File: src/rtl/pipe_hazard_ctrl.sv
// Hazard and hold sequencer for the 5-stage vector pipeline: EX/MEM/WB write scoreboard,
// RAW detection against ID, multi-cycle memop hold. Define WB_BYPASS_EN to exclude WB from the checked set.
module pipe_hazard_ctrl #(
  parameter int unsigned AW         = 3,
  parameter int unsigned MEM_CYCLES = 4
) (
  input  logic          clk,
  input  logic          reset,
  input  logic          id_valid,
  input  logic [3:0]    id_opcode,
  input  logic          id_rdv,
  input  logic          id_rds,
  input  logic [AW-1:0] id_src_a,
  input  logic [AW-1:0] id_src_b,
  input  logic [AW-1:0] id_src_s,
  input  logic          id_wrv,
  input  logic          id_wrs,
  input  logic [AW-1:0] id_dest,
  output logic          issue,
  output logic          stall,
  output logic          bubble,
  output logic          pipe_hold,
  output logic          mem_busy,
  output logic [15:0]   hz_cnt
);

  localparam int unsigned CW = (MEM_CYCLES < 2) ? 1 : $clog2(MEM_CYCLES);
  localparam logic [CW:0] LAST = (CW+1)'(MEM_CYCLES - 1);

  typedef struct packed {
    logic          valid;
    logic          wv;
    logic          ws;
    logic          memop;
    logic [AW-1:0] dest;
  } entry_t;

  typedef enum logic {IDLE, MEM_WAIT} state_t;

  state_t        state_q, state_d;
  entry_t        ex_q, ex_d, mem_q, mem_d, wb_q, wb_d;
  logic [CW-1:0] mem_cnt_q, mem_cnt_d;
  logic [15:0]   hz_cnt_q, hz_cnt_d;

  logic          hold_start, hold_raw, hazard, issue_raw, bubble_raw, id_memop;
  logic [CW:0]   cnt_inc;
  entry_t        id_entry;

  function automatic logic entry_hit(input entry_t e, input logic rdv, input logic rds,
                                     input logic [AW-1:0] sa, input logic [AW-1:0] sb,
                                     input logic [AW-1:0] ss);
    return e.valid && ((rdv && e.wv && (e.dest == sa || e.dest == sb)) ||
                       (rds && e.ws && (e.dest == ss)));
  endfunction

  always_comb begin
    id_memop = (id_opcode == 4'b0011) || (id_opcode == 4'b0100) || (id_opcode == 4'b1111);
    id_entry = '{valid: 1'b1, wv: id_wrv, ws: id_wrs, memop: id_memop, dest: id_dest};

    cnt_inc    = {1'b0, mem_cnt_q} + 1'b1;
    hold_start = (state_q == IDLE) && mem_q.valid && mem_q.memop && ({1'b0, mem_cnt_q} < LAST);
    hold_raw   = (state_q == MEM_WAIT) || hold_start;

`ifdef WB_BYPASS_EN
    hazard = id_valid &&
             (entry_hit(ex_q,  id_rdv, id_rds, id_src_a, id_src_b, id_src_s) ||
              entry_hit(mem_q, id_rdv, id_rds, id_src_a, id_src_b, id_src_s));
`else
    hazard = id_valid &&
             (entry_hit(ex_q,  id_rdv, id_rds, id_src_a, id_src_b, id_src_s) ||
              entry_hit(mem_q, id_rdv, id_rds, id_src_a, id_src_b, id_src_s) ||
              entry_hit(wb_q,  id_rdv, id_rds, id_src_a, id_src_b, id_src_s));
`endif

    issue_raw  = id_valid && !hazard && !hold_raw;
    bubble_raw = hazard && !hold_raw;

    ex_d      = ex_q;
    mem_d     = mem_q;
    wb_d      = wb_q;
    mem_cnt_d = '0;
    if (!hold_raw) begin
      wb_d  = mem_q;
      mem_d = ex_q;
      ex_d  = issue_raw ? id_entry : '0;
    end else begin
      mem_cnt_d = cnt_inc[CW-1:0];
    end

    // Leave MEM_WAIT as the count reaches MEM_CYCLES-1, so the following cycle
    // (memop's last in MEM) is unheld and shifts it out.
    state_d = IDLE;
    if (hold_raw && (cnt_inc < LAST)) state_d = MEM_WAIT;

    hz_cnt_d = hz_cnt_q;
    if (bubble_raw && (hz_cnt_q != '1)) hz_cnt_d = hz_cnt_q + 16'd1;

    issue     = !reset && issue_raw;
    stall     = !reset && (hazard || hold_raw);
    bubble    = !reset && bubble_raw;
    pipe_hold = !reset && hold_raw;
    mem_busy  = !reset && hold_raw;
    hz_cnt    = reset ? '0 : hz_cnt_q;
  end

  always_ff @(posedge clk) begin
    if (reset) begin
      state_q   <= IDLE;
      ex_q      <= '0;
      mem_q     <= '0;
      wb_q      <= '0;
      mem_cnt_q <= '0;
      hz_cnt_q  <= '0;
    end else begin
      state_q   <= state_d;
      ex_q      <= ex_d;
      mem_q     <= mem_d;
      wb_q      <= wb_d;
      mem_cnt_q <= mem_cnt_d;
      hz_cnt_q  <= hz_cnt_d;
    end
  end

endmodule

File: config.mk
export PLATFORM = ihp-sg13g2
export DESIGN_NAME = pipe_hazard_ctrl
export DESIGN_NICKNAME = d
export VERILOG_FILES = /design/src/rtl/pipe_hazard_ctrl.sv
export SDC_FILE = /design/constraint.sdc
export NUM_CORES = 1
export LEC_CHECK = 0
export BUFFER_PORTS_ARGS = -buffer_cell sg13g2_buf_2
export CORE_MARGIN = 35
export CORE_UTILIZATION = 51
export CTS_CLUSTER_DIAMETER = 120
export DETAILED_ROUTE_END_ITERATION = 10
export PLACE_DENSITY = 0.77
export SLEW_MARGIN = 30
export SYNTH_ARGS = -nofsm -noshare
export SYNTH_HDL_FRONTEND = slang
export SYNTH_SLANG_ARGS = --single-unit
File: constraint.sdc
create_clock -name clk -period 1.19 [get_ports clk]
set_input_delay 0.238 -clock clk [delete_from_list [all_inputs] [get_ports clk]]
set_output_delay 0.238 -clock clk [all_outputs]
set_load 0.02 [all_outputs]
File: ihp-sg13g2_excerpts/config.mk
# From ihp-sg13g2/config.mk (excerpt)
# The design's config.mk overrides what is set with ?=.
export DONT_USE_CELLS += \
sg13g2_lgcp_1 \
sg13g2_sighold \
sg13g2_slgcp_1 \
sg13g2_dfrbp_2
export MIN_ROUTING_LAYER    ?= Metal2
export MAX_ROUTING_LAYER    ?= Metal5
File: ihp-sg13g2_excerpts/tech.lef
# From ihp-sg13g2/lef/sg13g2_tech.lef (excerpt)
LAYER Metal2
  TYPE ROUTING ;
  DIRECTION VERTICAL ;
  PITCH 0.48 ;
  WIDTH 0.20 ;
END Metal2
LAYER Metal3
  TYPE ROUTING ;
  DIRECTION HORIZONTAL ;
  PITCH 0.42 ;
  WIDTH 0.20 ;
END Metal3
LAYER Metal4
  TYPE ROUTING ;
  DIRECTION VERTICAL ;
  PITCH 0.48 ;
  WIDTH 0.20 ;
END Metal4
LAYER Metal5
  TYPE ROUTING ;
  DIRECTION HORIZONTAL ;
  PITCH 0.42 ;
  WIDTH 0.20 ;
END Metal5
# From ihp-sg13g2/lef/sg13g2_stdcell.lef (excerpt)
SITE CoreSite
  CLASS CORE ;
  SIZE 0.48 BY 3.78 ;
END CoreSite
File: ihp-sg13g2_excerpts/setRC.tcl
# From ihp-sg13g2/setRC.tcl (excerpt)
# kohm/um and pF/um, for estimates until the routed wires are extracted.
set_layer_rc -layer Metal2 -resistance 2.53519E-03 -capacitance 1.69121E-04
set_layer_rc -layer Metal3 -resistance 1.54329E-03 -capacitance 1.82832E-04
set_layer_rc -layer Metal4 -resistance 6.31424E-04 -capacitance 1.66454E-04
set_layer_rc -layer Metal5 -resistance 6.84051E-04 -capacitance 8.57431E-05
set_wire_rc -signal -resistance 2.07259E-03 -capacitance 1.73072E-04
set_wire_rc -clock -resistance 2.48603E-03 -capacitance 1.44812E-04
File: ihp-sg13g2_excerpts/cells.lib
/* Parts of the Liberty data used for synthesis and timing (excerpt, values as in the source).
   Cells: for some kinds of gate, the type with the most instances after synthesis of the first run.
   Some cells of the worst setup path after layout of the first run are included. Delay tables are
   given for some arcs of that path. Of an arc's conditions, only those that set its delay on the
   path are kept. Further tables are examples, with their first few index points only. Everything
   else is left out. */
/* ihp-sg13g2/lib/sg13g2_stdcell_typ_1p20V_25C.lib */
library (sg13g2_stdcell_typ_1p20V_25C) {
  delay_model : table_lookup;
  capacitive_load_unit (1,pf);
  leakage_power_unit : "1pW";
  time_unit : "1ns";
  voltage_unit : "1V";
  input_threshold_pct_fall : 50;
  input_threshold_pct_rise : 50;
  nom_temperature : 25;
  nom_voltage : 1.2;
  output_threshold_pct_fall : 50;
  output_threshold_pct_rise : 50;
  slew_lower_threshold_pct_fall : 20;
  slew_lower_threshold_pct_rise : 20;
  slew_upper_threshold_pct_fall : 80;
  slew_upper_threshold_pct_rise : 80;
  operating_conditions (sg13g2_stdcell_typ_1p20V_25C) {
    process : 1;
    temperature : 25;
    voltage : 1.2;
  }
  power_lut_template (POWER_7x7ds1) {
    variable_1 : input_transition_time;
    variable_2 : total_output_net_capacitance;
  }
  lu_table_template (TIMING_DELAY_7x7ds1) {
    variable_1 : input_net_transition;
    variable_2 : total_output_net_capacitance;
  }
  power_lut_template (passive_POWER_7x1ds1) {
    variable_1 : input_transition_time;
  }
  cell (sg13g2_a21oi_2) {
    area : 14.5152;
    pin (Y) {
      direction : "output";
      function : "!((A1*A2)+B1)";
      timing () {
        related_pin : "A1";
        timing_sense : negative_unate;
        timing_type : combinational;
        cell_fall (TIMING_DELAY_7x7ds1) {
          index_1 ("0.0186, 0.0966, 0.174, 0.3294, 0.6408, 1.263, 2.5074");
          index_2 ("0.001, 0.0468, 0.078, 0.1296, 0.216, 0.36, 0.6");
          values ( \
            "0.0360945, 0.133629, 0.197825, 0.303535, 0.480483, 0.774502, 1.26474", \
            "0.0637239, 0.17566, 0.240317, 0.346135, 0.522742, 0.817585, 1.30751", \
            "0.0806653, 0.212489, 0.280869, 0.38807, 0.564745, 0.85905, 1.34941", \
            "0.103948, 0.270867, 0.350547, 0.467041, 0.647822, 0.942339, 1.43191", \
            "0.136403, 0.357858, 0.45845, 0.598073, 0.801582, 1.10925, 1.60085", \
            "0.179835, 0.48178, 0.614215, 0.795996, 1.04603, 1.40259, 1.93011", \
            "0.237309, 0.647697, 0.831107, 1.07427, 1.40553, 1.85557, 2.48591" \
          );
        }
      }
    }
    pin (A1) {
      direction : "input";
      capacitance : 0.00581304;
      rise_capacitance : 0.00575811;
      fall_capacitance : 0.00586796;
    }
    pin (A2) {
      direction : "input";
      capacitance : 0.00608028;
      rise_capacitance : 0.00617136;
      fall_capacitance : 0.0059892;
    }
    pin (B1) {
      direction : "input";
      capacitance : 0.00564011;
      rise_capacitance : 0.00578165;
      fall_capacitance : 0.00549856;
    }
  }
  cell (sg13g2_dfrbpq_1) {
    area : 48.9888;
    cell_leakage_power : 510.516;
    pin (Q) {
      direction : "output";
      function : "IQ";
    }
    pin (CLK) {
      direction : "input";
      capacitance : 0.00276968;
      rise_capacitance : 0.00296935;
      fall_capacitance : 0.00253673;
      internal_power () {
        rise_power (passive_POWER_7x1ds1) {
          index_1 ("0.0186, 0.0966, 0.174");
          values ( \
            "0.0110468, 0.0106605, 0.0106869" \
          );
        }
      }
    }
    pin (D) {
      direction : "input";
      capacitance : 0.00141962;
      rise_capacitance : 0.00140953;
      fall_capacitance : 0.00142972;
    }
    pin (RESET_B) {
      direction : "input";
      capacitance : 0.00508666;
      rise_capacitance : 0.00509659;
      fall_capacitance : 0.00507838;
    }
    ff (IQ,IQN) {
      clear : "RESET_B'";
      clocked_on : "CLK";
      next_state : "D";
    }
  }
  cell (sg13g2_inv_1) {
    area : 5.4432;
    cell_leakage_power : 63.0032;
    pin (Y) {
      direction : "output";
      function : "!(A)";
    }
    pin (A) {
      direction : "input";
      capacitance : 0.00286745;
      rise_capacitance : 0.0029192;
      fall_capacitance : 0.00281571;
    }
  }
  cell (sg13g2_nand2_1) {
    area : 7.2576;
    cell_leakage_power : 81.2456;
    pin (Y) {
      direction : "output";
      function : "!(A*B)";
      internal_power () {
        related_pin : "B";
        rise_power (POWER_7x7ds1) {
          index_1 ("0.0186, 0.0966");
          index_2 ("0.001, 0.0234, 0.039");
          values ( \
            "0.00191815, 0.00206323, 0.00203896", \
            "0.00176814, 0.00192937, 0.00193448" \
          );
        }
      }
    }
    pin (A) {
      direction : "input";
      capacitance : 0.00288593;
      rise_capacitance : 0.00292764;
      fall_capacitance : 0.00284422;
    }
    pin (B) {
      direction : "input";
      capacitance : 0.00297812;
      rise_capacitance : 0.00309603;
      fall_capacitance : 0.0028602;
    }
  }
  cell (sg13g2_nor2_1) {
    area : 7.2576;
    cell_leakage_power : 82.9235;
    pin (Y) {
      direction : "output";
      function : "!(A+B)";
      timing () {
        related_pin : "B";
        timing_sense : negative_unate;
        timing_type : combinational;
        cell_fall (TIMING_DELAY_7x7ds1) {
          index_1 ("0.0186, 0.0966, 0.174, 0.3294, 0.6408, 1.263, 2.5074");
          index_2 ("0.001, 0.0234, 0.039, 0.0648, 0.108, 0.18, 0.3");
          values ( \
            "0.0219387, 0.0737406, 0.108211, 0.165142, 0.260506, 0.419373, 0.68405", \
            "0.0431965, 0.119781, 0.157191, 0.215366, 0.310773, 0.469518, 0.734276", \
            "0.0545436, 0.154157, 0.198188, 0.261703, 0.359724, 0.518755, 0.783124", \
            "0.0688692, 0.205559, 0.262306, 0.339533, 0.449556, 0.615191, 0.880689", \
            "0.0873237, 0.280785, 0.358076, 0.459941, 0.597672, 0.790102, 1.0737", \
            "0.10902, 0.384406, 0.495475, 0.63532, 0.822689, 1.06863, 1.40788", \
            "0.131103, 0.515321, 0.67762, 0.882984, 1.14255, 1.48329, 1.92656" \
          );
        }
      }
    }
    pin (A) {
      direction : "input";
      capacitance : 0.00304068;
      rise_capacitance : 0.00301218;
      fall_capacitance : 0.00306918;
    }
    pin (B) {
      direction : "input";
      capacitance : 0.00291906;
      rise_capacitance : 0.00299277;
      fall_capacitance : 0.00284534;
    }
  }
  cell (sg13g2_xor2_1) {
    area : 14.5152;
    pin (X) {
      direction : "output";
      function : "(A^B)";
      timing () {
        related_pin : "A";
        timing_sense : positive_unate;
        timing_type : combinational;
        when : "!B";
        cell_rise (TIMING_DELAY_7x7ds1) {
          index_1 ("0.0186, 0.0966, 0.174, 0.3294, 0.6408, 1.263, 2.5074");
          index_2 ("0.001, 0.0234, 0.039, 0.0648, 0.108, 0.18, 0.3");
          values ( \
            "0.0718354, 0.20564, 0.296091, 0.445045, 0.694123, 1.10901, 1.8009", \
            "0.108702, 0.241829, 0.332504, 0.481608, 0.731002, 1.14627, 1.83807", \
            "0.133612, 0.266107, 0.356604, 0.505868, 0.755481, 1.17018, 1.86198", \
            "0.170334, 0.302101, 0.392365, 0.541445, 0.790967, 1.2063, 1.8977", \
            "0.222817, 0.356297, 0.446345, 0.594935, 0.844276, 1.25952, 1.95092", \
            "0.293503, 0.432867, 0.521934, 0.669898, 0.91868, 1.33356, 2.0253", \
            "0.387629, 0.541088, 0.629822, 0.776436, 1.02483, 1.43892, 2.13028" \
          );
        }
      }
    }
    pin (A) {
      direction : "input";
      capacitance : 0.00574527;
      rise_capacitance : 0.00581365;
      fall_capacitance : 0.00567688;
    }
    pin (B) {
      direction : "input";
      capacitance : 0.00513561;
      rise_capacitance : 0.00521677;
      fall_capacitance : 0.00505445;
    }
  }
}
Word-level counts from Yosys, hierarchy flattened

Index checks and enable logic that the tools add are counted.

Add/subtract/negate cells: 2
$lt $le $gt $ge: 2
Eq/ne operators: 13
Multiplexer cells: 3
Bitwise gates (word level): 2
Reductions and logical operators: 44

Operators with widths:

| kind                                                        | count |
|---|---|
| logical AND 1 bit                                           | 28 |
| equality test 3 bit                                         | 9 |
| adder 16 x 1 -> 16 bit (second input constant)              | 1 |
| two-way mux 16 bit                                          | 1 |
| != test 16 bit (second input constant)                      | 1 |
| logical OR 1 bit                                            | 12 |
| two-way mux 7 bit                                           | 1 |
| equality test 4 x 2 -> 1 bit (second input constant)        | 1 |
| equality test 4 x 3 -> 1 bit (second input constant)        | 1 |
| equality test 4 bit (second input constant)                 | 1 |
| adder 2 x 1 -> 3 bit (second input constant)                | 1 |
| zero test 1 bit                                             | 3 |
| less-than comparator 3 x 2 -> 1 bit (second input constant) | 1 |
| less-than comparator 2 bit (second input constant)          | 1 |
| NOT 1 bit                                                   | 2 |
| OR reduction 2 bit                                          | 1 |
| two-way mux 1 bit                                           | 1 |

Register bits after elaboration: 39
Input port bits: 23
Output and inout bits: 21
Logic and storage cells: 83

Depth between registers and ports, before layout

Gate-level depths: netlist of the first run.

Depth after elaboration: 12
Gate-level depth with buffers: 9
Mapped depth without buffers: 7

Worst setup path after synthesis of the first run

No wires, ideal clock.

Path type: reg2out
Start: register ex_q[1] (netlist bit)
End: output stall
Arrival time: 1.081 ns
Required time: 0.952 ns
Path slack: -0.129 ns
Stages on the path, launching flop included: 10
Path buffers: 2
Cell sequence: dfrbpq_1 -> xor2_1 -> nor2_1 -> nand4_1 -> nand3_1 -> a221oi_1 -> buf_4 -> buf_8 -> nand2b_1 -> a21oi_1

Cells in the longest elaborated chain, start to end: 10
Elaborated cells between the ends (all ways): 13
Those cells by class: eq/ne: 3; reduce/logical: 10

Ends and longest elaborated chain:

| element                | line | RTL |
|---|---|---|
| start, declared        | 41   | `entry_t ex_q, ex_d, mem_q, mem_d, wb_q, wb_d;` |
| start signal, assigned | 109  | `ex_q <= '0;` |
| start signal, assigned | 116  | `ex_q <= ex_d;` |
| equality test 3 bit    | 52   | `return e.valid && ((rdv && e.wv && (e.dest == sa \|\| e.dest == sb)) \|\|` |
| logical OR 1 bit       | 52   |  |
| logical AND 1 bit      | 52   |  |
| logical OR 1 bit (*)   | 52   |  |
| logical AND 1 bit (*)  | 52   |  |
| logical OR 1 bit (*)   | 70   | `(entry_hit(ex_q, id_rdv, id_rds, id_src_a, id_src_b, id_src_s) \|\|` |
| logical OR 1 bit (*)   | 71   | `entry_hit(mem_q, id_rdv, id_rds, id_src_a, id_src_b, id_src_s) \|\|` |
| logical AND 1 bit (*)  | 69   | `hazard = id_valid &&` |
| logical OR 1 bit (*)   | 99   | `stall = !reset && (hazard \|\| hold_raw);` |
| logical AND 1 bit (*)  | 99   |  |
| end, declared          | 20   | `output logic stall,` |

Every way passes the cells marked *; elsewhere a longest branch is shown, timed or not.

Final worst setup path of the first run

Start: register ex_q[0] (netlist bit)
End: output stall

The elaborated chain is that of the path after synthesis.

The excerpt's cells in the synthesized netlist of the first run

Instances and area:

| cell type                     | count | total area (um^2) |
|---|---|---|
| dfrbpq_1                      | 39    | 1910.6 |
| nand2_1                       | 36    | 261.3 |
| nor2_1                        | 29    | 210.5 |
| inv_1                         | 18    | 98.0 |
| xor2_1                        | 13    | 188.7 |
| types not in the excerpt (29) | 140   | 1685.5 |
| total                         | 275   | 4354.5 |

Worst setup path after layout of the first run, arc by arc

Loads are pin plus wire capacitance. Wire resistance can move a delay away from a plain table lookup.

Path type: reg2out
Launch clock arrival: 0.2211 ns

Arc by arc:

| cell type | timing arc | transitions  | wire delay to the input (ns) | input transition (ns) | output load (pF) | arc delay (ns) |
|---|---|---|---|---|---|---|
| dfrbpq_2  | CLK -> Q   | rise -> rise | 0.0000                       | 0.0423                | 0.0312           | 0.2260 |
| xor2_1    | A -> X     | rise -> rise | 0.0003                       | 0.0741                | 0.0046           | 0.1194 |
| nor2_1    | B -> Y     | rise -> fall | 0.0000                       | 0.0676                | 0.0052           | 0.0478 |
| nand4_1   | A -> Y     | fall -> rise | 0.0000                       | 0.0340                | 0.0057           | 0.0462 |
| nand3_1   | A -> Y     | rise -> fall | 0.0001                       | 0.0510                | 0.0061           | 0.0869 |
| a221oi_1  | A1 -> Y    | fall -> rise | 0.0001                       | 0.0766                | 0.0081           | 0.1917 |
| buf_2     | A -> X     | rise -> rise | 0.0001                       | 0.1647                | 0.0242           | 0.1514 |
| nand2b_1  | A_N -> Y   | rise -> rise | 0.0003                       | 0.0627                | 0.0074           | 0.0898 |
| a21oi_2   | A1 -> Y    | rise -> fall | 0.0001                       | 0.0446                | 0.0106           | 0.0668 |
| buf_8     | A -> X     | fall -> fall | 0.0001                       | 0.0564                | 0.0277           | 0.0903 |

Arrival time: 1.3392 ns
Required time: 0.9520 ns
Path slack: -0.3872 ns

==> out/qor.txt, run 1 <==
initial antenna violation count: 0
Clock transition at path regs: 0.04 ns
Rows: 23
Diodes inserted: 0
Crit Path Class: flop to output pin
largest family of logic cells by synthesized area: simple AND/OR/NAND/NOR gates
DIE WIDTH: 162.4 µm
XOR/XNOR Fraction of Synth Area: 9.333%
CTS root buf: buf_4
hold buffers post-CTS: 0
HP Start: id_wrv
Yosys reg bits: 39
first-pass GRT wire length: 14.39 mm
CTS tree: done
Hold Crit Class: input pin to flop
CP required: 0.95 ns
Comb pwr share: 7.7%
vias in the first global route: 2267
sequential power share: 68.5%
Simple-Gate Fraction of Synth Area: 27.79%
Synth top area share: 43.88%
core area: 8012 µm²
GPL Wtd Cong: 0.4974
total gr overflow: 0
slowest CP cell: dfrbpq_2
post-synthesis mux area share: 4.583%
Synth cell types: 34
Max Slew Vio Count: 0
Die Area: 26380 µm²
pre-CTS setup slack: -0.3526 ns
mapped cell area: 4355 µm²
Leak: 172.7 nW
Critical R2R Launch: ex_q[0]
top area cells in the synthesized netlist: dfrbpq_1, nand2_1, xnor2_1
synthesis-to-layout area growth: 34.21%
DR vias/cell: 5.360
Avg Inst Size Synth: 15.83 µm²
Tot GR Track Use: 4.836%
dominant cell type by area after synthesis: dfrbpq_1
WHS Path Cells: 3
Hold WS: 0.1871 ns
Clock Skew: 0.005344 ns
top_reg_cell synth: dfrbpq_1
max capacitance violation total: 0
ANT nets after route: 0
Synth warnings: 1
Final Hold Viols: 0
switch share: 16.16%
Hold Path End: ex_q[5]
pin count of the biggest net entering global routing: 9
Int Pwr: 2.218 mW
Critical Path AT: 1.34 ns
CP cell instances: xor2_1 > nor2_1 > nand4_1 > nand3_1 > a221oi_1 > buf_2 > nand2b_1 > a21oi_2 > buf_8
Iter 0 DRT Violations: 149
Critical Path Sink Type: output pin
DR vias: 2251
FF-to-FF path depth: 12
Design Power: 2.646 mW
# DRC: 0
Critical Path Max Stage Delay: 0.23 ns
post-layout util: 72.94%
CTS Sinks: 39
share of cells above drive strength 1: 25.24%
Critical Path Start Type: flop
part of the power in the clock network: 23.9%
nets@finish: 439
power density over the cells: 452.7 nW/µm²
Psw: 0.4276 mW
CP max FO: 5
cell count after synthesis: 275
reg2reg end: hz_cnt_q[5]
Routed wire per std cell: 22.99 µm
Detailed Route WL: 9.655 mm
RSZ-0062 raised after global routing: yes
failing checks: setup timing
# H-tree levels: 3
Die H: 162.4 µm
Final period util: 132.5%
max-fanout violation count: 0
I/O Buffers: 43
drt pass-1 iters: 4
clock latency on the worst-skew pair: 0.22 ns
status: finished with violations
post-DP HPWL: 7.497 mm
post-synthesis compound-gate area fraction: 7.208%
sequential share of the synthesized area: 43.88%
Initial Utilization: 54.35%
Ports: 44
Num CTS Buffers: 9
VDD IR max: 0.003438 V
flop-to-flop setup slack: -0.32 ns
Max Clk Rate: 634.0 MHz
n_taps: 0
# setup viols final: 28
Worst Tran Pin Value: 0.1735 ns
CTS max path bufs: 2
Period minus WS final: 1.577 ns
worst setup margin: -0.3872 ns
Slew HR: 93.08%
critical path, delay by kind of cell, from the launching register on:
kind,cells,cell delay (ns)
simple gates,4,0.28
compound gates,2,0.26
buf+inv,2,0.24
flops,1,0.23
xor+xnor,1,0.12
cell usage after synthesis, types with 2 or more instances:
cell type	count
a21oi_1	16
a221oi_1	5
and2_1	4
and4_1	2
buf_1	8
buf_4	3
buf_8	2
dfrbpq_1	39
inv_1	18
inv_2	2
mux2_1	11
nand2_1	36
nand2_2	2
nand2b_1	2
nand3_1	6
nand4_1	9
nor2_1	29
nor2b_1	11
nor3_1	8
nor3_2	9
nor4_1	6
o21ai_1	8
or3_1	2
xnor2_1	15
xor2_1	13
cell families (layout without fill, tap and decap cells):
group,count (synthesis),after routing
DFF,39,39
buffers and inverters,34,141
AOI/OAI and AO/OA,31,31
and+or+nand+nor,131,131
xor gates and xnor gates,28,28
muxes,11,11
other,1,39
state kept, by name, summed over array words and instances, names as in the netlist:
signal / cells
ex_q: 7
hz_cnt_q: 16
mem_cnt_q: 2
mem_q: 7
state_q: 1
wb_q: 6
cell type report:
cell class	instances	area [µm²]
clock buffers	14	166.9
clock inverters	1	5.443
fillers	370	2168
inverters	20	117.9
multi-input cells	201	2223
flip-flops and latches	39	1925
tie cells	39	283.0
repair buffers	106	1123
worst max-delay path by stage:
| stage | startpoint | slack (ns) | to |
|---|---|---|---|
| 6_report | ex_q[0] | -0.39 | stall |
| 3_5_place_dp | id_src_a[0] | -0.35 | hz_cnt_q[7] |
| 3_3_place_gp | id_src_s[1] | -0.29 | bubble |
| 5_1_grt | ex_q[0] | -0.50 | stall |
| 4_1_cts | ex_q[0] | -0.43 | stall |
| 2_1_floorplan | id_src_a[0] | -0.07 | stall |
placed cells by master (no fill, tap or decap), drive strengths merged:
cell	n
nor2b	11
buf	120
inv	21
nor4	7
nor2	30
or3	3
a22oi	1
nand4	9
xor2	13
and2	5
and4	2
tiehi	39
o21ai	8
nand2b	2
nor3	17
a21o	1
nand3	6
a21oi	16
a221oi	5
mux2	11
nand3b	1
xnor2	15
nand2	38
dfrbpq	39
power by group through the flow:
| stage | combinational [mW] | sequential (mW) | clock, mW |
|---|---|---|---|
| floorplan | 0.103 | 1.83 | 0 |
| global placement | 0.173 | 1.83 | 0 |
| detailed placement | 0.177 | 1.83 | 0 |
| CTS | 0.192 | 1.81 | 0.649 |
| global route | 0.221 | 1.81 | 0.703 |
| finish | 0.203 | 1.81 | 0.631 |
through the flow:
stage / cells / setup TNS, ns / instance area [µm²]
after floorplan: 313 / -0.2803 / 4650
after CTS: 416 / -4.635 / 5735
after global routing: 420 / -7.400 / 5844
final: 420 / -4.822 / 5844
after detailed placement: 396 / -7.041 / 5311
after global placement: 396 / -5.624 / 5311
routing by layer:
metal	routed length, µm	share of wire, %	track usage, %	up-vias
Metal3	3733	39	6.924	50
Metal4	249	2.6	0	0
Metal1	-	-	-	1199
Metal5	0	0	0	-
Metal2	5671	59	13.07	1002
what timing repair did:
action,in CTS,in global routing
endpoints found under the hold margin,0,0
resized for setup,31,10
pin swaps,17,8
setup buffers,8,6
endpoints found under the setup margin,33,34
No activity file was read; power rests on OpenSTA's default activity.
==> run 2: changes to the inputs <==
--- a/config.mk
+++ b/config.mk
@@ -6,6 +6,7 @@
 export NUM_CORES = 1
 export LEC_CHECK = 0
 export BUFFER_PORTS_ARGS = -buffer_cell sg13g2_buf_2
+export CORE_ASPECT_RATIO = 0.8
 export CORE_MARGIN = 35
 export CORE_UTILIZATION = 51
 export CTS_CLUSTER_DIAMETER = 120
==> run 2 against run 1 <==
The flow still finishes with violations (setup timing). Maximum frequency fell by 0.87%. Cell count did not move. Register-to-register slack improved by 0.03 ns. Total power rose by 0.49%. First-iteration DRC count fell by 12%. Worst setup slack got worse by 0.014 ns. Non-clock buffer count fell by 1. Global-route usage barely moved. Routed wire length fell by 1.4%. Largest cell class unchanged. Highest routed layer unchanged.
==> out/qor.txt, run 2 (same netlist as run 1, synthesis figures left out) <==
Iter 0 DRT Violations: 131 (-12%)
Hold WS: 0.1873 ns (+0.0001540 ns)
max reg flops: 16 (unchanged)
most frequent cells in the layout: buf_1, buf_2, tiehi
Area after DPL: 5284 µm² (-0.51%)
Hold Crit Class: input pin to flop
# DRC: 0 (unchanged)
Initial Utilization: 53.16% (-1.2 points)
Tot GR Track Use: 4.830% (-0.0056 points)
top flop regs: hz_cnt_q (16), ex_q (7), mem_q (7)
path length in cells of the critical path: 9 (unchanged)
power density over the cells: 451.9 nW/µm² (-0.19%)
Period minus WS final: 1.591 ns (+0.01387 ns)
CTS root buf: buf_4
CTS tree: done
flop-to-flop setup slack: -0.29 ns (+0.03 ns)
post-DP HPWL: 7.341 mm (-2.1%)
Worst Tran Pin Value: 0.2109 ns (+0.03737 ns)
Max Clk Rate: 628.5 MHz (-0.87%)
Leak: 184.4 nW (+6.8%)
vias in the first global route: 2401 (+5.9%)
post-layout util: 71.83% (-1.1 points)
max capacitance violation total: 0 (unchanged)
hold buffers post-CTS: 0 (unchanged)
Routed wire per std cell: 22.67 µm (-1.4%)
reg2reg end: hz_cnt_q[2]
core area: 8192 µm² (+2.2%)
synthesis-to-layout area growth: 35.13%
Final Hold Viols: 0 (unchanged)
CP max FO: 4 (-1)
Clock transition at path regs: 0.05 ns (about the same)
Critical Path AT: 1.35 ns (about the same)
nets@finish: 438 (-0.23%)
FF-to-FF path depth: 12 (unchanged)
setup_tns: -4.982 ns (-0.1599 ns)
status: finished with violations
Fill cells: 363 (-1.9%)
Worst Setup SP: wb_q[1]
# setup viols final: 26 (-7.1%)
leading cell type in the layout, fill and taps excluded: buf_1
Critical R2R Launch: mem_q[0]
DR vias: 2180 (-3.2%)
pre-CTS setup slack: -0.3352 ns (+0.01738 ns)
Clock Skew: 0.007356 ns (+0.002012 ns)
max-fanout violation count: 0 (unchanged)
n_taps: 0 (unchanged)
I/O Buffers: 43 (unchanged)
Rows: 21 (-8.7%)
Die Area: 26450 µm² (+0.30%)
Critical Path End: stall
RSZ-0062 raised after global routing: yes
Detailed Route WL: 9.522 mm (-1.4%)
worst setup margin: -0.4011 ns (-0.01387 ns)
Num CTS Buffers: 9 (unchanged)
Final period util: 133.7% (+1.2 points)
DIE WIDTH: 173.3 µm (+6.7%)
share of cells above drive strength 1: 25.71% (+0.48 points)
Buf/Inv on CP: 3 (+1)
CP required: 0.95 ns (about the same)
Layout Cells excl Fill: 420 (unchanged)
CTS max path bufs: 2 (unchanged)
CTS Sinks: 39 (unchanged)
final std cell area, no fill: 5884 µm² (+0.68%)
initial antenna violation count: 0 (unchanged)
Max Slew Vio Count: 0 (unchanged)
Critical Path Max Stage Delay: 0.22 ns (about the same)
Critical Path Sink Type: output pin
Die H: 152.6 µm (-6.0%)
Crit Path Class: flop to output pin
drt pass-1 iters: 6 (+2)
clock latency on the worst-skew pair: 0.23 ns (about the same)
total gr overflow: 0 (unchanged)
VDD IR max: 0.006473 V (+88%)
Slew HR: 91.59% (-1.5 points)
# placed instances: 394 (-0.51%)
Design Power: 2.659 mW (+0.49%)
slowest CP cell: a221oi_1
GPL Wtd Cong: 0.5000 (+0.52%)
failing checks: setup timing
Worst path top cell family by delay: buffers and inverters
Ports: 44 (unchanged)
DR vias/cell: 5.190 (-3.2%)
pin count of the biggest net entering global routing: 9 (unchanged)
# H-tree levels: 3 (unchanged)
CP cell instances: buf_1 > xnor2_1 > nand4_1 > nand3_1 > a221oi_1 > buf_2 > nand2b_1 > a21oi_2 > buf_8
Critical Path Start Type: flop
ANT nets after route: 0 (unchanged)
first-pass GRT wire length: 14.78 mm (+2.8%)
Largest Register: hz_cnt_q
Diodes inserted: 0 (unchanged)
[run 2: layer usage]
layer   GRT usage, %  vias up  wire [µm]
Metal3         7.932       31       4085
Metal5             0        -          0
Metal1             -     1205          -
Metal2         11.80      944       5234
Metal4             0        0        202
[run 2: worst min path at each step]
stage	from	to	slack (ns)	cells past startpoint
3_5_place_dp	ex_q[3]	ex_q[3]	0.28	2
3_3_place_gp	ex_q[3]	ex_q[3]	0.28	2
2_1_floorplan	mem_cnt_q[1]	state_q	0.26	1
4_1_cts	id_wrs	ex_q[4]	0.18	3
5_1_grt	id_dest[2]	ex_q[2]	0.17	3
6_report	id_dest[2]	ex_q[2]	0.19	3
[run 2: where the power goes]
group | internal, mW | switching (mW) | total (mW)
clock network | 0.336 | 0.311 | 0.647
registers | 1.80 | 0.0143 | 1.81
logic | 0.0928 | 0.107 | 0.200
total | 2.23 | 0.432 | 2.66
[run 2: area by class of cell]
type / instances / area (µm²) / area share (%)
multi-input cells: 201 / 2234 / 37.96
flip-flops and latches: 39 / 1925 / 32.72
repair buffers: 105 / 1145 / 19.46
tie cells: 39 / 283.0 / 4.810
clock buffers: 15 / 174.2 / 2.960
inverters: 20 / 117.9 / 2.004
clock inverters: 1 / 5.443 / 0.09251
[run 2: what timing repair did]
action	in CTS	in global routing
gates resized for setup	31	16
hold endpoints to repair	0	0
pin swaps	16	11
setup buffers	12	4
setup endpoints to repair	28	29
gates cloned	0	0
[run 2: worst min-delay path: cells and delay by family]
kind | cells | cell delay [ns]
buffers and inverters | 2 | 0.09
AO/OA/AOI/OAI | 1 | 0.05
==> run 3: changes to the inputs <==
--- a/config.mk
+++ b/config.mk
@@ -8,10 +8,10 @@
 export BUFFER_PORTS_ARGS = -buffer_cell sg13g2_buf_2
 export CORE_ASPECT_RATIO = 0.8
 export CORE_MARGIN = 35
-export CORE_UTILIZATION = 51
+export CORE_UTILIZATION = 57
 export CTS_CLUSTER_DIAMETER = 120
 export DETAILED_ROUTE_END_ITERATION = 10
-export PLACE_DENSITY = 0.77
+export PLACE_DENSITY = 0.82
 export SLEW_MARGIN = 30
 export SYNTH_ARGS = -nofsm -noshare
 export SYNTH_HDL_FRONTEND = slang
==> constraint.sdc (replaced) <==
create_clock -name clk -period 1.8 [get_ports clk]
set_input_delay 0.18 -clock clk [delete_from_list [all_inputs] [get_ports clk]]
set_output_delay 0.18 -clock clk [all_outputs]
set_load 0.02 [all_outputs]
==> run 3 against run 2 <==
The flow now finishes without violations. Total power decreased by 37%. Clock skew fell by 0.0020 ns. Sequential cell count is the same. Via count fell by 5.9%. Sequential power decreased by 34%. Largest power group unchanged.
==> out/qor.txt, run 3 (same netlist as run 1, synthesis figures left out) <==
status: finished clean
VDD IR max: 0.003012 V (-53%)
hold buffers post-CTS: 0 (unchanged)
CTS max path bufs: 2 (unchanged)
Routed wire per std cell: 23.61 µm (+4.1%)
# DRC: 0 (unchanged)
CTS root buf: buf_4
Layout Cells excl Fill: 373 (-11%)
Clock Skew: 0.005366 ns (-0.001990 ns)
Final period util: 93.94%
DR WL Metal3: 4.147 mm (+1.5%)
Leak: 137.5 nW (-25%)
CP max FO: 5 (+1)
max reg flops: 16 (unchanged)
Period minus WS final: 1.691 ns
setup_tns: 0 ns (+4.982 ns)
worst setup margin: 0.1092 ns (+0.5103 ns)
total gr overflow: 0 (unchanged)
Critical Path Sink Type: output pin
share of cells above drive strength 1: 18.77% (-6.9 points)
reg2reg end: hz_cnt_q[2]
# placed instances: 360 (-8.6%)
Crit Path Class: flop to output pin
Die H: 148.2 µm (-2.9%)
Num CTS Buffers: 9 (unchanged)
Tot GR Track Use: 4.805% (-0.025 points)
# setup viols final: 0 (-100%)
CTS tree: done
n_taps: 0 (unchanged)
Fill cells: 346 (-4.7%)
synthesis-to-layout area growth: 17.50%
max capacitance violation total: 0 (unchanged)
most frequent cells in the layout: buf_2, dfrbpq_1, tiehi
flop-to-flop setup slack: 0.16 ns (+0.45 ns)
I/O Buffers: 43 (unchanged)
Rows: 19 (-9.5%)
core area: 6998 µm² (-15%)
initial antenna violation count: 0 (unchanged)
Final Hold Viols: 0 (unchanged)
Diodes inserted: 0 (unchanged)
max-fanout violation count: 0 (unchanged)
Max Slew Vio Count: 0 (unchanged)
WL Metal4: 151 µm (-25%)
Max Clk Rate: 591.4 MHz
Worst Tran Pin Value: 0.2926 ns (+0.08167 ns)
pre-CTS setup slack: 0.1882 ns (+0.5234 ns)
final std cell area, no fill: 5117 µm² (-13%)
pin count of the biggest net entering global routing: 9 (unchanged)
Routed Metal2 length: 4.502 mm (-14%)
DIE WIDTH: 167.7 µm (-3.2%)
Clock transition at path regs: 0.04 ns (about the same)
Ports: 44 (unchanged)
GPL Wtd Cong: 0.5035 (+0.70%)
CTS Sinks: 39 (unchanged)
Critical Path AT: 1.51 ns (+0.16 ns)
# H-tree levels: 3 (unchanged)
CP required: 1.62 ns (+0.67 ns)
first-pass GRT wire length: 13.58 mm (-8.1%)
Critical Path Max Stage Delay: 0.27 ns (+0.05 ns)
Critical R2R Launch: mem_q[1]
Critical Path Start Type: flop
Die Area: 24850 µm² (-6.1%)
nets@finish: 397 (-9.4%)
Hold Crit Class: input pin to flop
drt pass-1 iters: 4 (-2)
Critical Path End: issue
ANT nets after route: 0 (unchanged)
DR vias: 2052 (-5.9%)
FF+latch area: 1911 µm² (-0.75%)
power density over the cells: 329.4 nW/µm² (-27%)
Initial Utilization: 62.22% (+9.1 points)
CP cell instances: xor2_1 > nor4_1 > nor3_1 > nor2_2 > a221oi_1 > buf_1 > nand2_2 > inv_1 > buf_2
Detailed Route WL: 8.807 mm (-7.5%)
Multi-input gate area: 2130 µm² (-4.6%)
leading cell type in the layout, fill and taps excluded: buf_2
Area after DPL: 4957 µm² (-6.2%)
Iter 0 DRT Violations: 86 (-34%)
top flop regs: hz_cnt_q (16), ex_q (7), mem_q (7)
clock latency on the worst-skew pair: 0.23 ns (about the same)
DR vias/cell: 5.501 (+6.0%)
Worst Setup SP: mem_q[1]
slowest CP cell: dfrbpq_1
vias in the first global route: 2139 (-11%)
post-DP HPWL: 7.174 mm (-2.3%)
Slew HR: 88.33% (-3.3 points)
Largest Register: hz_cnt_q
FF-to-FF path depth: 10 (-2)
-- run 3: cell types whose count changed in the layout (fill, tap and decap cells not counted), moves of 2 or more --
cell	change
a21oi_2	-3
dfrbpq_2	-8
nor4_2	-6
buf_8	-14
nor4_1	+6
dfrbpq_1	+8
buf_1	-32
nor2b_1	+2
a21oi_1	+3
buf_16	-2
nor2b_2	-2
-- run 3: worst max-delay path: cells and delay by family (launching register included) --
family | cells | cell delay (ns)
flip-flops | 1 | 0.27
AO/OA/AOI/OAI | 1 | 0.20
AND/OR/NAND/NOR | 4 | 0.38
buffers and inverters | 3 | 0.29
XOR/XNOR | 1 | 0.15
-- run 3: worst min path at each step --
| stage | slack [ns] | cells after the start | end | start |
|---|---|---|---|---|
| 3_5_place_dp | 0.28 | 1 | state_q | mem_cnt_q[1] |
| 3_3_place_gp | 0.27 | 1 | state_q | mem_cnt_q[1] |
| 4_1_cts | 0.12 | 3 | ex_q[2] | id_dest[2] |
| 6_report | 0.12 | 3 | ex_q[2] | id_dest[2] |
| 2_1_floorplan | 0.26 | 1 | state_q | mem_cnt_q[1] |
| 5_1_grt | 0.10 | 3 | ex_q[2] | id_dest[2] |
-- run 3: metrics by stage --
stage | util, % | hold WS, ns | power, mW
final | 73.11 | 0.1240 | 1.686
after global routing | 73.11 | 0.1038 | 1.731
after CTS | 72.78 | 0.1201 | 1.689
after detailed placement | 70.83 | 0.2763 | 1.314
after global placement | 70.83 | 0.2680 | 1.310
after floorplan | - | 0.2620 | 1.276
-- run 3: report_power, final --
group	internal [mW]	switching, mW	total (mW)
Clock	0.185	0.198	0.383
Sequential	1.19	0.0101	1.20
Combinational	0.0423	0.0637	0.106
Total	1.41	0.272	1.69
-- run 3: what timing repair did --
action,4_1_cts,5_1_grt
setup buffers,0,3
endpoints found under the setup margin,0,1
gates resized for setup,0,1
-- run 3: metal layers --
metal | part of all wire, % | GRT usage (%)
Metal2 | 51 | 10.98
Metal3 | 47 | 8.486
Metal4 | 1.7 | 0
Metal5 | 0.068 | 0
-- run 3: cell type report --
type,count,share of cell area [%]
clock inverters,1,0.1064
tie cells,39,5.532
inverters,20,2.199
multi-input cells,201,41.63
flip-flops and latches,39,37.34
repair buffers,64,10.64
clock buffers,9,2.553
